--- config.mk ---
export PLATFORM = asap7
export DESIGN_NAME = mul_share_sched
export DESIGN_NICKNAME = d
export VERILOG_FILES = /design/src/rtl/mul_share_sched.sv
export SDC_FILE = /design/constraint.sdc
export NUM_CORES = 1
export LEC_CHECK = 0
export BUFFER_PORTS_ARGS = -buffer_cell BUFx2_ASAP7_75t_R
export CAP_MARGIN = 20
export CORE_UTILIZATION = 40
export CORNER = BC
export CTS_BUF_LIST = BUFx8_ASAP7_75t_R
export CTS_CLUSTER_DIAMETER = 40
export DETAILED_ROUTE_END_ITERATION = 8
export PLACE_DENSITY = 0.69
export SLEW_MARGIN = 10
export SYNTH_ARGS = -nofsm -noshare
export SYNTH_HDL_FRONTEND = slang
export SYNTH_SLANG_ARGS = --single-unit
--- constraint.sdc ---
# times in ps, capacitances in fF
create_clock -name clk -period 290 [get_ports clk]
set_clock_uncertainty 5 [all_clocks]
set_input_delay 43.5 -clock clk [delete_from_list [all_inputs] [get_ports clk]]
set_output_delay 43.5 -clock clk [all_outputs]
set_load 2 [all_outputs]
--- src/rtl/mul_share_sched.sv ---
// Shared multiply scheduler: two requesters take turns on one W x W multiply.
// Each product is built from four (W/2)x(W/2) partial products on an external
// half-width multiplier and accumulated into a 2W-bit result.
module mul_share_sched #(
    parameter int unsigned W          = 8,
    parameter bit          PRIO_FIXED = 1'b0
) (
    input  logic           clk,
    input  logic           rst,
    input  logic           req0_valid,
    input  logic [W-1:0]   req0_a,
    input  logic [W-1:0]   req0_b,
    output logic           req0_ready,
    input  logic           req1_valid,
    input  logic [W-1:0]   req1_a,
    input  logic [W-1:0]   req1_b,
    output logic           req1_ready,
    output logic [W/2-1:0] mul_a,
    output logic [W/2-1:0] mul_b,
    input  logic [W-1:0]   mul_p,
    output logic           rsp_valid,
    output logic           rsp_id,
    output logic [2*W-1:0] rsp_prod,
    input  logic           rsp_ready,
    output logic           busy
);

    localparam int unsigned H = W / 2;

    localparam logic [2:0] ST_IDLE = 3'd0;
    localparam logic [2:0] ST_PP0  = 3'd1;
    localparam logic [2:0] ST_PP1  = 3'd2;
    localparam logic [2:0] ST_PP2  = 3'd3;
    localparam logic [2:0] ST_PP3  = 3'd4;
    localparam logic [2:0] ST_RSP  = 3'd5;

    logic [2:0]     state;
    logic [W-1:0]   a_q;
    logic [W-1:0]   b_q;
    logic           id_q;
    logic           last_grant;
    logic [2*W-1:0] acc;
    logic           grant;
    logic           accept;
    logic [2*W-1:0] mul_ext;
    logic [2*W-1:0] mul_sh_h;
    logic [2*W-1:0] mul_sh_w;

    // Arbitration: a lone requester wins; on contention use fixed or round-robin order
    always_comb begin
        grant = 1'b0;
        if (req0_valid && !req1_valid) begin
            grant = 1'b0;
        end else if (req1_valid && !req0_valid) begin
            grant = 1'b1;
        end else if (req0_valid && req1_valid) begin
            grant = PRIO_FIXED ? 1'b0 : ~last_grant;
        end
    end

    assign req0_ready = (state == ST_IDLE) && !grant && req0_valid;
    assign req1_ready = (state == ST_IDLE) && grant && req1_valid;
    assign accept     = req0_ready || req1_ready;
    assign busy       = (state != ST_IDLE);

    // Steer the latched operand halves to the shared multiplier; idle otherwise
    always_comb begin
        mul_a = '0;
        mul_b = '0;
        case (state)
            ST_PP0: begin
                mul_a = a_q[H-1:0];
                mul_b = b_q[H-1:0];
            end
            ST_PP1: begin
                mul_a = a_q[W-1:H];
                mul_b = b_q[H-1:0];
            end
            ST_PP2: begin
                mul_a = a_q[H-1:0];
                mul_b = b_q[W-1:H];
            end
            ST_PP3: begin
                mul_a = a_q[W-1:H];
                mul_b = b_q[W-1:H];
            end
            default: begin
                mul_a = '0;
                mul_b = '0;
            end
        endcase
    end

    // Partial product widened to 2W before shifting so no bits are lost
    assign mul_ext  = {{W{1'b0}}, mul_p};
    assign mul_sh_h = mul_ext << H;
    assign mul_sh_w = mul_ext << W;

    // Sequencer, operand capture and result accumulation
    always_ff @(posedge clk) begin
        if (rst) begin
            state      <= ST_IDLE;
            a_q        <= '0;
            b_q        <= '0;
            id_q       <= 1'b0;
            last_grant <= 1'b1;
            acc        <= '0;
            rsp_valid  <= 1'b0;
            rsp_id     <= 1'b0;
            rsp_prod   <= '0;
        end else begin
            case (state)
                ST_IDLE: begin
                    if (accept) begin
                        a_q        <= req1_ready ? req1_a : req0_a;
                        b_q        <= req1_ready ? req1_b : req0_b;
                        id_q       <= req1_ready;
                        last_grant <= req1_ready;
                        state      <= ST_PP0;
                    end
                end
                ST_PP0: begin
                    acc   <= mul_ext;
                    state <= ST_PP1;
                end
                ST_PP1: begin
                    acc   <= acc + mul_sh_h;
                    state <= ST_PP2;
                end
                ST_PP2: begin
                    acc   <= acc + mul_sh_h;
                    state <= ST_PP3;
                end
                ST_PP3: begin
                    rsp_prod  <= acc + mul_sh_w;
                    rsp_id    <= id_q;
                    rsp_valid <= 1'b1;
                    state     <= ST_RSP;
                end
                ST_RSP: begin
                    if (rsp_ready) begin
                        rsp_valid <= 1'b0;
                        state     <= ST_IDLE;
                    end
                end
                default: begin
                    state <= ST_IDLE;
                end
            endcase
        end
    end

endmodule

==> flow_summary.yaml, run 1 <==
grt:
  grt_usage_pct: 7.10
  grt_first_pass_wirelength_um: 1570
  grt_max_degree: 34
  grt_pass1_vias: 3488
  overflow: 0
logic_synthesis:
  ys_seq_elements: 55
  netlist_area_um2: 48.3
  synth_cells: 382
  yosysMostFrequentCell: "DFFHQNx1"
  synth-main-ff-cell: "DFFHQNx1"
  ys_async_sr_fraction_pct: 0
  synth_area_leaders: "DFFHQNx1 33%, OA211x2 10%, NAND2x1 6.9%, XNOR2x2 5.6%, AND2x2 5.6%"
  yosys_warnings: 1
  ys_top_cells_by_count: "55 x DFFHQNx1, 46 x INVx1, 43 x OA211x2"
  synth_top_area_share_pct: 33.2
  yosysUniqueCellTypes: 38
  seq_area_frac_synth_pct: 33.2
  avgSynthCellArea_um2: 0.127
  synth_fp_nets: 431
  synth_area_leader_cell: "DFFHQNx1"
sta:
  tightest_slew_ps: 65.1
  rsz0062_at_grt: "false"
  setup_viol: 0
  drv_slew: 0
  hold_violations: 0
  fin_crit_ps: 263
  relSlewSlack_pct: 79.7
  fin_crit_sh_pct: 90.8
  fin_setup_tns_ps: 0
  fmax_mhz: 3800
placed_design:
  gp_congestion: 0.589
  dpl-instance-area_um2: 55.1
  io_buffers: 73
  dp_hpwl_um: 741
critical_path:
  critPathSlowestCell: "DFFHQNx1"
  worstReg2RegStart: "acc[8]"
  startpoint: "state[0]"
  critical_path.top_delay_family: "buffers and inverters"
  critPathKind: "reg2out"
  end_kind: "primary output"
  start_kind: "flip-flop"
  worstPathCellList: "BUFx3 > AND3x4 > NAND2x1 > AO21x1 > INVx4 > BUFx2"
  cp_max_fo: 17
  critPathMaxStageDelay_ps: 44
  timing.rr.end: "rsp_prod[14]"
  crit_arrival_ps: 215
  required_ps: 242
  crit_buf_inv: 3
  r2r_setup_slack_ps: 32
  rr_worst_depth: 11
clock_network:
  cts_num_sinks: 55
  ctsResizeCount: 0
  cts_tree: "built"
  cts_root_buffer: "BUFx8"
  cts_buffer_depth: 2
  cts.htree.levels: 2
  postCtsHoldBufs: 0
  cts_setup_buffers: 0
  clk_latency_ps: 39
  cts_inserted_buffers: 5
  clkTransAtPathRegs_ps: 16
final_layout:
  finalNetCount: 500
  num-fill-cells: 628
  drive_gt1_share_pct: 49.1
  fin_util_pct: 47.5
  area_growth_pct: 16.2
  fin_area_um2: 56.2
  num_antenna_cells: 0
power_and_ir_drop:
  clkPwrFrac_pct: 13.9
  switching_share_pct: 36.7
  cell_internal_pwr_uw: 845
  power_switching_uw: 489
  pwr-share-seq_pct: 36.2
  p_leak_uw: 0.0376
  comb_power_share_pct: 49.9
  p_per_area_nw_per_um2: 23700
  vdd_drop_max_uv: 9760
routing:
  first_pass_iters: 6
  ant_nets: 0
  drt-initial-drc-count: 137
  dr_wl_m4_um: 101
  via_count: 3515
  wl_um: 948
  m2_length_um: 363
  via_per_inst: 6.61
  wire_per_inst_um: 1.78
  routed-wl-m3_um: 445
  drc_errors: 0
floorplan:
  die_y_um: 13.0
  die_area_um2: 169
  fp.dieW_um: 13.0
  rows: 40
  start_util_pct: 40.8
  core_um2: 118
  ioPinCount: 74
hold_path:
  worstHoldStart: "rst"
  whs_path_depth: 2
  whs_endpoint: "acc[6]"
  holdCritPathClass: "in2reg"
job:
  maxCapViolations: 0
status:
  status: "finished, final reports clean"
==> power groups by stage <==
stage                     logic, uW  clock network (uW)  registers, uW
after floorplan                 579                   0            487
final                           666                 185            483
after CTS                       668                 187            484
after detailed placement        664                   0            494
after global routing            698                 195            488
after global placement          662                   0            494
==> metal layers <==
| layer | global-route usage [%] | share of wire (%) | vias to the layer above |
|---|---|---|---|
| M4 | 3.06 | 11 | 43 |
| M2 | 15.4 | 38 | 1827 |
| M6 | 0 | 0 | 0 |
| M7 | 0 | 0 | - |
| M3 | 14.1 | 47 | 220 |
| M5 | 2.20 | 4.0 | 0 |
| M1 | - | - | 1425 |
==> worst max-delay path by stage <==
| stage | end | slack [ps] | depth (start not counted) |
|---|---|---|---|
| CTS | req1_ready | 28 | 6 |
| detailed placement | rsp_prod[14] | 15 | 11 |
| finish | req1_ready | 27 | 6 |
| global route | req1_ready | 19 | 6 |
| global placement | rsp_prod[14] | 16 | 11 |
| floorplan | rsp_prod[14] | 19 | 11 |
==> area by class of cell <==
type	instances	area (um^2)	share of cell area, %
multi-input cells	256	28.2	50.2
flip-flops and latches	55	16.0	28.5
repair buffers	84	6.28	11.2
well taps	80	2.33	4.15
inverters	49	2.22	3.94
clock buffers	5	0.875	1.56
clock inverters	3	0.233	0.415
==> state kept, by name (all words and copies together), names as in the netlist <==
register and cells:
acc 16, rsp_prod 16, a_q 8, b_q 8, state 3, id_q 1, last_grant 1, rsp_id 1
rsp_valid 1
==> stage by stage <==
step / hold slack [ps] / instances / total power, uW / setup slack, ps
floorplan: 40.9 / 382 / 1070 / 18.5
global placement: 42.2 / 524 / 1160 / 16.0
detailed placement: 42.5 / 524 / 1160 / 15.3
CTS: 21.2 / 532 / 1340 / 27.6
global route: 21.2 / 532 / 1380 / 19.2
finish: 20.5 / 532 / 1330 / 26.7
==> worst reg2reg max path: cells and delay by family (launching register included) <==
kind	cells	stage delay, ps
adder cells (fa/ha/maj)	5	111
AND/OR/NAND/NOR	1	19
buffers and inverters	3	37
AO/OA/AOI/OAI	1	21
flip-flops	1	40
XOR/XNOR	1	24
==> cells in the final DEF (no fill, tap or decap), types with 4 or more instances in the layout <==
| cell type | instances |
|---|---|
| AND2x2 | 31 |
| AND3x1 | 9 |
| AO21x1 | 27 |
| AO221x1 | 4 |
| BUFx2 | 73 |
| BUFx3 | 11 |
| BUFx8 | 5 |
| DFFHQNx1 | 55 |
| FAx1 | 4 |
| INVx1 | 46 |
| MAJx2 | 11 |
| NAND2x1 | 38 |
| NOR2x1 | 10 |
| OA211x2 | 43 |
| OA21x2 | 6 |
| OA22x2 | 7 |
| OAI22x1 | 7 |
| OR2x2 | 4 |
| OR3x1 | 15 |
| XNOR2x2 | 17 |
==> kinds of logic (layout without fill, tap and decap cells) <==
family          Yosys count  in the layout  share of synthesized area [%]
compound gates          104            104                           24.8
fa+ha+maj                15             15                           4.67
xor+xnor                 22             22                           7.36
simple gates            115            115                           21.5
flops                    55             55                           33.2
buf+inv                  71            141                           8.50
(Power assumes the default switching activity.)
==> run 2, diff against run 1 <==
GPL_TIMING_DRIVEN = 0   (was not set)
PLACE_DENSITY = 0.66   (was 0.69)
==> run 2 against run 1 <==
Wire length grew 7.2%. Flip-flop and latch count stayed put. Clock-buffer cell count did not move. Critical path depth decreased by 1. Global-route usage is 0.43 points higher. Combinational power increased by 3.5%. Final cell count grew 1.9%. First-iteration DRC count is 25% lower. Worst setup slack lost 7.8 ps. Final area rose by 2.1%. Critical path type unchanged. Critical endpoint is now mul_b[3]. Largest power group unchanged. Highest routed layer unchanged.
==> flow_summary.yaml, run 2 (synthesized netlist as in run 1, its figures left out) <==
status:
  status: "finished, final reports clean"
critical_path:
  r2r_setup_slack_ps: 23
  start_kind: "flip-flop"
  cp_max_fo: 10
  critPathKind: "reg2out"
  crit_arrival_ps: 223
  required_ps: 242
  timing.rr.end: "rsp_prod[14]"
  crit_end: "mul_b[3]"
  rr_worst_depth: 11
  end_kind: "primary output"
  startpoint: "state[1]"
  worstReg2RegStart: "acc[8]"
sta:
  fin_crit_ps: 271
  drv_slew: 0
  relSlewSlack_pct: 80.2
  hold_violations: 0
  rsz0062_at_grt: "false"
  fin_crit_sh_pct: 93.5
  setup_viol: 0
  fin_setup_tns_ps: 0
  fmax_mhz: 3690
  tightest_slew_ps: 63.4
  whs_ps: 21.4
routing:
  first_pass_iters: 4
  drt-initial-drc-count: 103
  ant_nets: 0
  wl_um: 1020
  via_count: 3601
  via_per_inst: 6.64
  wire_per_inst_um: 1.87
  drc_errors: 0
final_layout:
  layout_commonest_cell: "BUFx2"
  seqCellArea_um2: 16.1
  num-fill-cells: 633
  finalNetCount: 510
  area_growth_pct: 18.6
  num_antenna_cells: 0
  reg_top3: "acc (16), rsp_prod (16)"
  drive_gt1_share_pct: 50.4
  multi_input_area_um2: 28.2
  mostFrequentLayoutCells: "89 x BUFx2, 54 x DFFHQNx1, 46 x INVx1"
grt:
  grt_usage_pct: 7.52
  overflow: 0
  grt_pass1_vias: 3341
  grt_first_pass_wirelength_um: 1620
  grt_max_degree: 19
placed_design:
  io_buffers: 71
  dp_hpwl_um: 790
  gp_congestion: 0.548
power_and_ir_drop:
  vdd_drop_max_uv: 8150
  p_per_area_nw_per_um2: 23800
  power.total_uw: 1360
  p_leak_uw: 0.0384
floorplan:
  fp.dieW_um: 13.0
  core_um2: 118
  ioPinCount: 74
  start_util_pct: 40.8
  die_area_um2: 169
  rows: 40
  die_y_um: 13.0
clock_network:
  clkTransAtPathRegs_ps: 16
  cts.htree.levels: 2
  cts_buffer_depth: 2
  cts_tree: "built"
  clk_latency_ps: 40
  cts_num_sinks: 55
  cts_inserted_buffers: 5
  cts_root_buffer: "BUFx8"
hold_path:
  holdCritPathClass: "in2reg"
job:
  maxCapViolations: 0
==> run 2: how the worst min path moves through the flow <==
stage               endpoint       start  slack [ps]  depth (start not counted)
global placement        id_q        id_q          42                          2
finish                  id_q  req0_valid          21                          3
floorplan             acc[6]      acc[6]          41                          2
CTS                     id_q  req0_valid          21                          3
global route            id_q  req0_valid          20                          3
detailed placement      id_q        id_q          43                          2
==> run 2: per-layer routing <==
metal	share of wire (%)	GRT usage [%]	up-vias	wire length [um]
M7	0	0	-	0
M6	0	0	0	0
M5	2.4	2.20	0	24
M4	11	3.30	27	109
M3	48	14.7	213	486
M2	39	16.7	1915	394
M1	-	-	1446	-
==> run 2: repair_timing <==
item	in CTS	in global routing
resized for setup	0	1
hold buffers	0	0
setup buffers	0	1
endpoints found under the setup margin	0	2
==> run 2: cell type report <==
| class | count | share of cell area (%) |
|---|---|---|
| buffer | 22 | 3.31 |
| clock buffer | 5 | 1.53 |
| tap | 80 | 4.07 |
| inverter | 49 | 3.87 |
| multi-input combinational | 256 | 49.2 |
| timing repair buffer | 72 | 9.18 |
| clock inverter | 3 | 0.865 |
| sequential | 55 | 28.0 |
==> run 2: power breakdown <==
part	switching [uW]	total [uW]	internal (uW)
sequential	58.8	481	422
clock	107	193	86.2
combinational	338	689	351
total	503	1360	860
==> run 2: worst max-delay path, cell delays in order, from the launching register on <==
cell and delay [ps]:
DFFHQNx1 49, NAND2x1 36, OR2x2 29, BUFx2 32, OAI22x1 15, BUFx2 18
==> run 2: per-stage QoR <==
step	utilization [%]	instances	setup slack (ps)	area, um^2
3_3_place_gp	47.2	533	4.82	55.9
5_1_grt	48.4	542	12.5	57.3
2_1_floorplan	-	382	18.5	48.3
3_5_place_dp	47.2	533	4.58	55.9
6_report	48.4	542	18.9	57.3
4_1_cts	48.3	541	7.06	57.2
==> run 3, diff against run 2 <==
CTS_BUF_LIST = BUFx2_ASAP7_75t_R BUFx4_ASAP7_75t_R BUFx8_ASAP7_75t_R   (was BUFx8_ASAP7_75t_R)
==> run 3 against run 2 <==
Flip-flop and latch count unchanged. Via count fell by 0.86%. Worst setup slack lost 8.1 ps. Sequential power is essentially flat. Combinational power about the same. Clock-buffer cell count is the same. Sequential share of layout area up 0.18 points. Register-to-register slack about the same. First-iteration DRC count down 9.7%. Power shrank 3.1%.
==> flow_summary.yaml, run 3 (synthesized netlist as in run 1, its figures left out) <==
clock_network:
  cts_num_sinks: 55
  cts_tree: "built"
  cts_buffer_depth: 2
  clkTransAtPathRegs_ps: 24
  cts_inserted_buffers: 5
  postCtsHoldBufs: 0
  cts_root_buffer: "BUFx4"
  clk_latency_ps: 46
  cts.htree.levels: 2
routing:
  wire_per_inst_um: 1.86
  drc_errors: 0
  first_pass_iters: 4
  via_count: 3570
  drt-initial-drc-count: 93
  via_per_inst: 6.59
  ant_nets: 0
  wl_um: 1010
power_and_ir_drop:
  p_leak_uw: 0.0381
  cell_internal_pwr_uw: 821
  clkPwrFrac_pct: 11.6
  p_per_area_nw_per_um2: 23200
  switching_share_pct: 37.8
  vdd_drop_max_uv: 7550
  pwr-share-seq_pct: 36.3
  comb_power_share_pct: 52.2
  power_switching_uw: 499
final_layout:
  fin_util_pct: 48.1
  layout_commonest_cell: "BUFx2"
  num-fill-cells: 637
  fin_cells: 542
  finalNetCount: 510
  mostFrequentLayoutCells: "89 x BUFx2, 54 x DFFHQNx1, 46 x INVx1"
  drive_gt1_share_pct: 50.4
  reg_top3: "acc (16), rsp_prod (16)"
  num_antenna_cells: 0
  fin_area_um2: 57.0
  seqCellArea_um2: 16.1
  area_growth_pct: 17.8
  multi_input_area_um2: 28.2
placed_design:
  placed_cells: 533
  gp_congestion: 0.548
  dp_hpwl_um: 790
  dpl-instance-area_um2: 55.9
  io_buffers: 71
floorplan:
  fp.dieW_um: 13.0
  start_util_pct: 40.8
  ioPinCount: 74
  die_area_um2: 169
  rows: 40
  die_y_um: 13.0
  core_um2: 118
sta:
  fin_crit_sh_pct: 96.3
  setup_viol: 0
  rsz0062_at_grt: "false"
  fmax_mhz: 3580
  tightest_slew_ps: 63.8
  hold_violations: 0
  fin_crit_ps: 279
  relSlewSlack_pct: 80.1
  drv_slew: 0
  fin_setup_tns_ps: 0
critical_path:
  critical_path.top_delay_family: "simple AND/OR/NAND/NOR gates"
  cp_max_fo: 10
  crit_top_cell: "BUFx2"
  start_kind: "flip-flop"
  end_kind: "primary output"
  worstPathCellList: "NAND2x1 > OR2x2 > BUFx2 > OAI22x1 > BUFx2"
  critPathKind: "reg2out"
  critPathMaxStageDelay_ps: 51
  crit_buf_inv: 2
  required_ps: 242
  critPathSlowestCell: "DFFHQNx1"
  crit_arrival_ps: 231
grt:
  overflow: 0
  grt_pass1_vias: 3311
  grt_usage_pct: 7.46
  grt_first_pass_wirelength_um: 1600
  grt_max_degree: 19
hold_path:
  holdCritPathClass: "in2reg"
status:
  status: "finished, final reports clean"
job:
  maxCapViolations: 0
run 3: cell count changes in the layout (fill, tap and decap cells not counted):
cell,before,now
BUFx4,0,5
BUFx8,5,0
run 3: repair_timing:
action | CTS | global route
endpoints found under the setup margin | 0 | 2
setup buffers | 0 | 1
gates resized for setup | 0 | 1
run 3: worst paths after layout:
kind	slack [ps]	cells past startpoint	start	to
hold / removal	13	3	req0_valid	id_q
setup / recovery	11	5	state[1]	mul_b[3]
setup reg to reg	21	11	acc[8]	rsp_prod[14]
hold reg to reg	43	2	id_q	id_q
run 3: layout make-up:
type	instances	share of cell area, %
plain buffers	22	3.33
clock buffers	5	0.896
clock inverters	3	0.870
inverters	49	3.89
multi-input cells	256	49.5
flip-flops and latches	55	28.2
well taps	80	4.10
repair buffers	72	9.24
run 3: power by group through the flow:
stage | sequential (uW) | combinational, uW | clock (uW)
after global placement | 493 | 682 | 0
after CTS | 480 | 688 | 156
final | 479 | 689 | 153
after detailed placement | 493 | 685 | 0
after floorplan | 487 | 579 | 0
after global routing | 483 | 721 | 164
run 3: per-layer routing:
layer	routed length [um]	global-route usage [%]	vias up
M1	-	-	1445
M2	399	16.7	1913
M3	480	14.5	186
M4	104	3.33	26
M5	24	1.98	0
M6	0	0	0
M7	0	0	-
run 3: worst min-delay path, cell delays in order:
cell and delay, ps:
BUFx2 12, AO21x1 14, AOI21x1 6
run 3: stage by stage:
stage | hold slack [ps] | total power [uW] | setup slack, ps
after global routing | 11.3 | 1370 | 3.05
after global placement | 42.2 | 1170 | 4.82
after floorplan | 40.9 | 1070 | 18.5
final | 13.3 | 1320 | 10.8
after CTS | 11.9 | 1320 | 7.14
after detailed placement | 42.6 | 1180 | 4.58
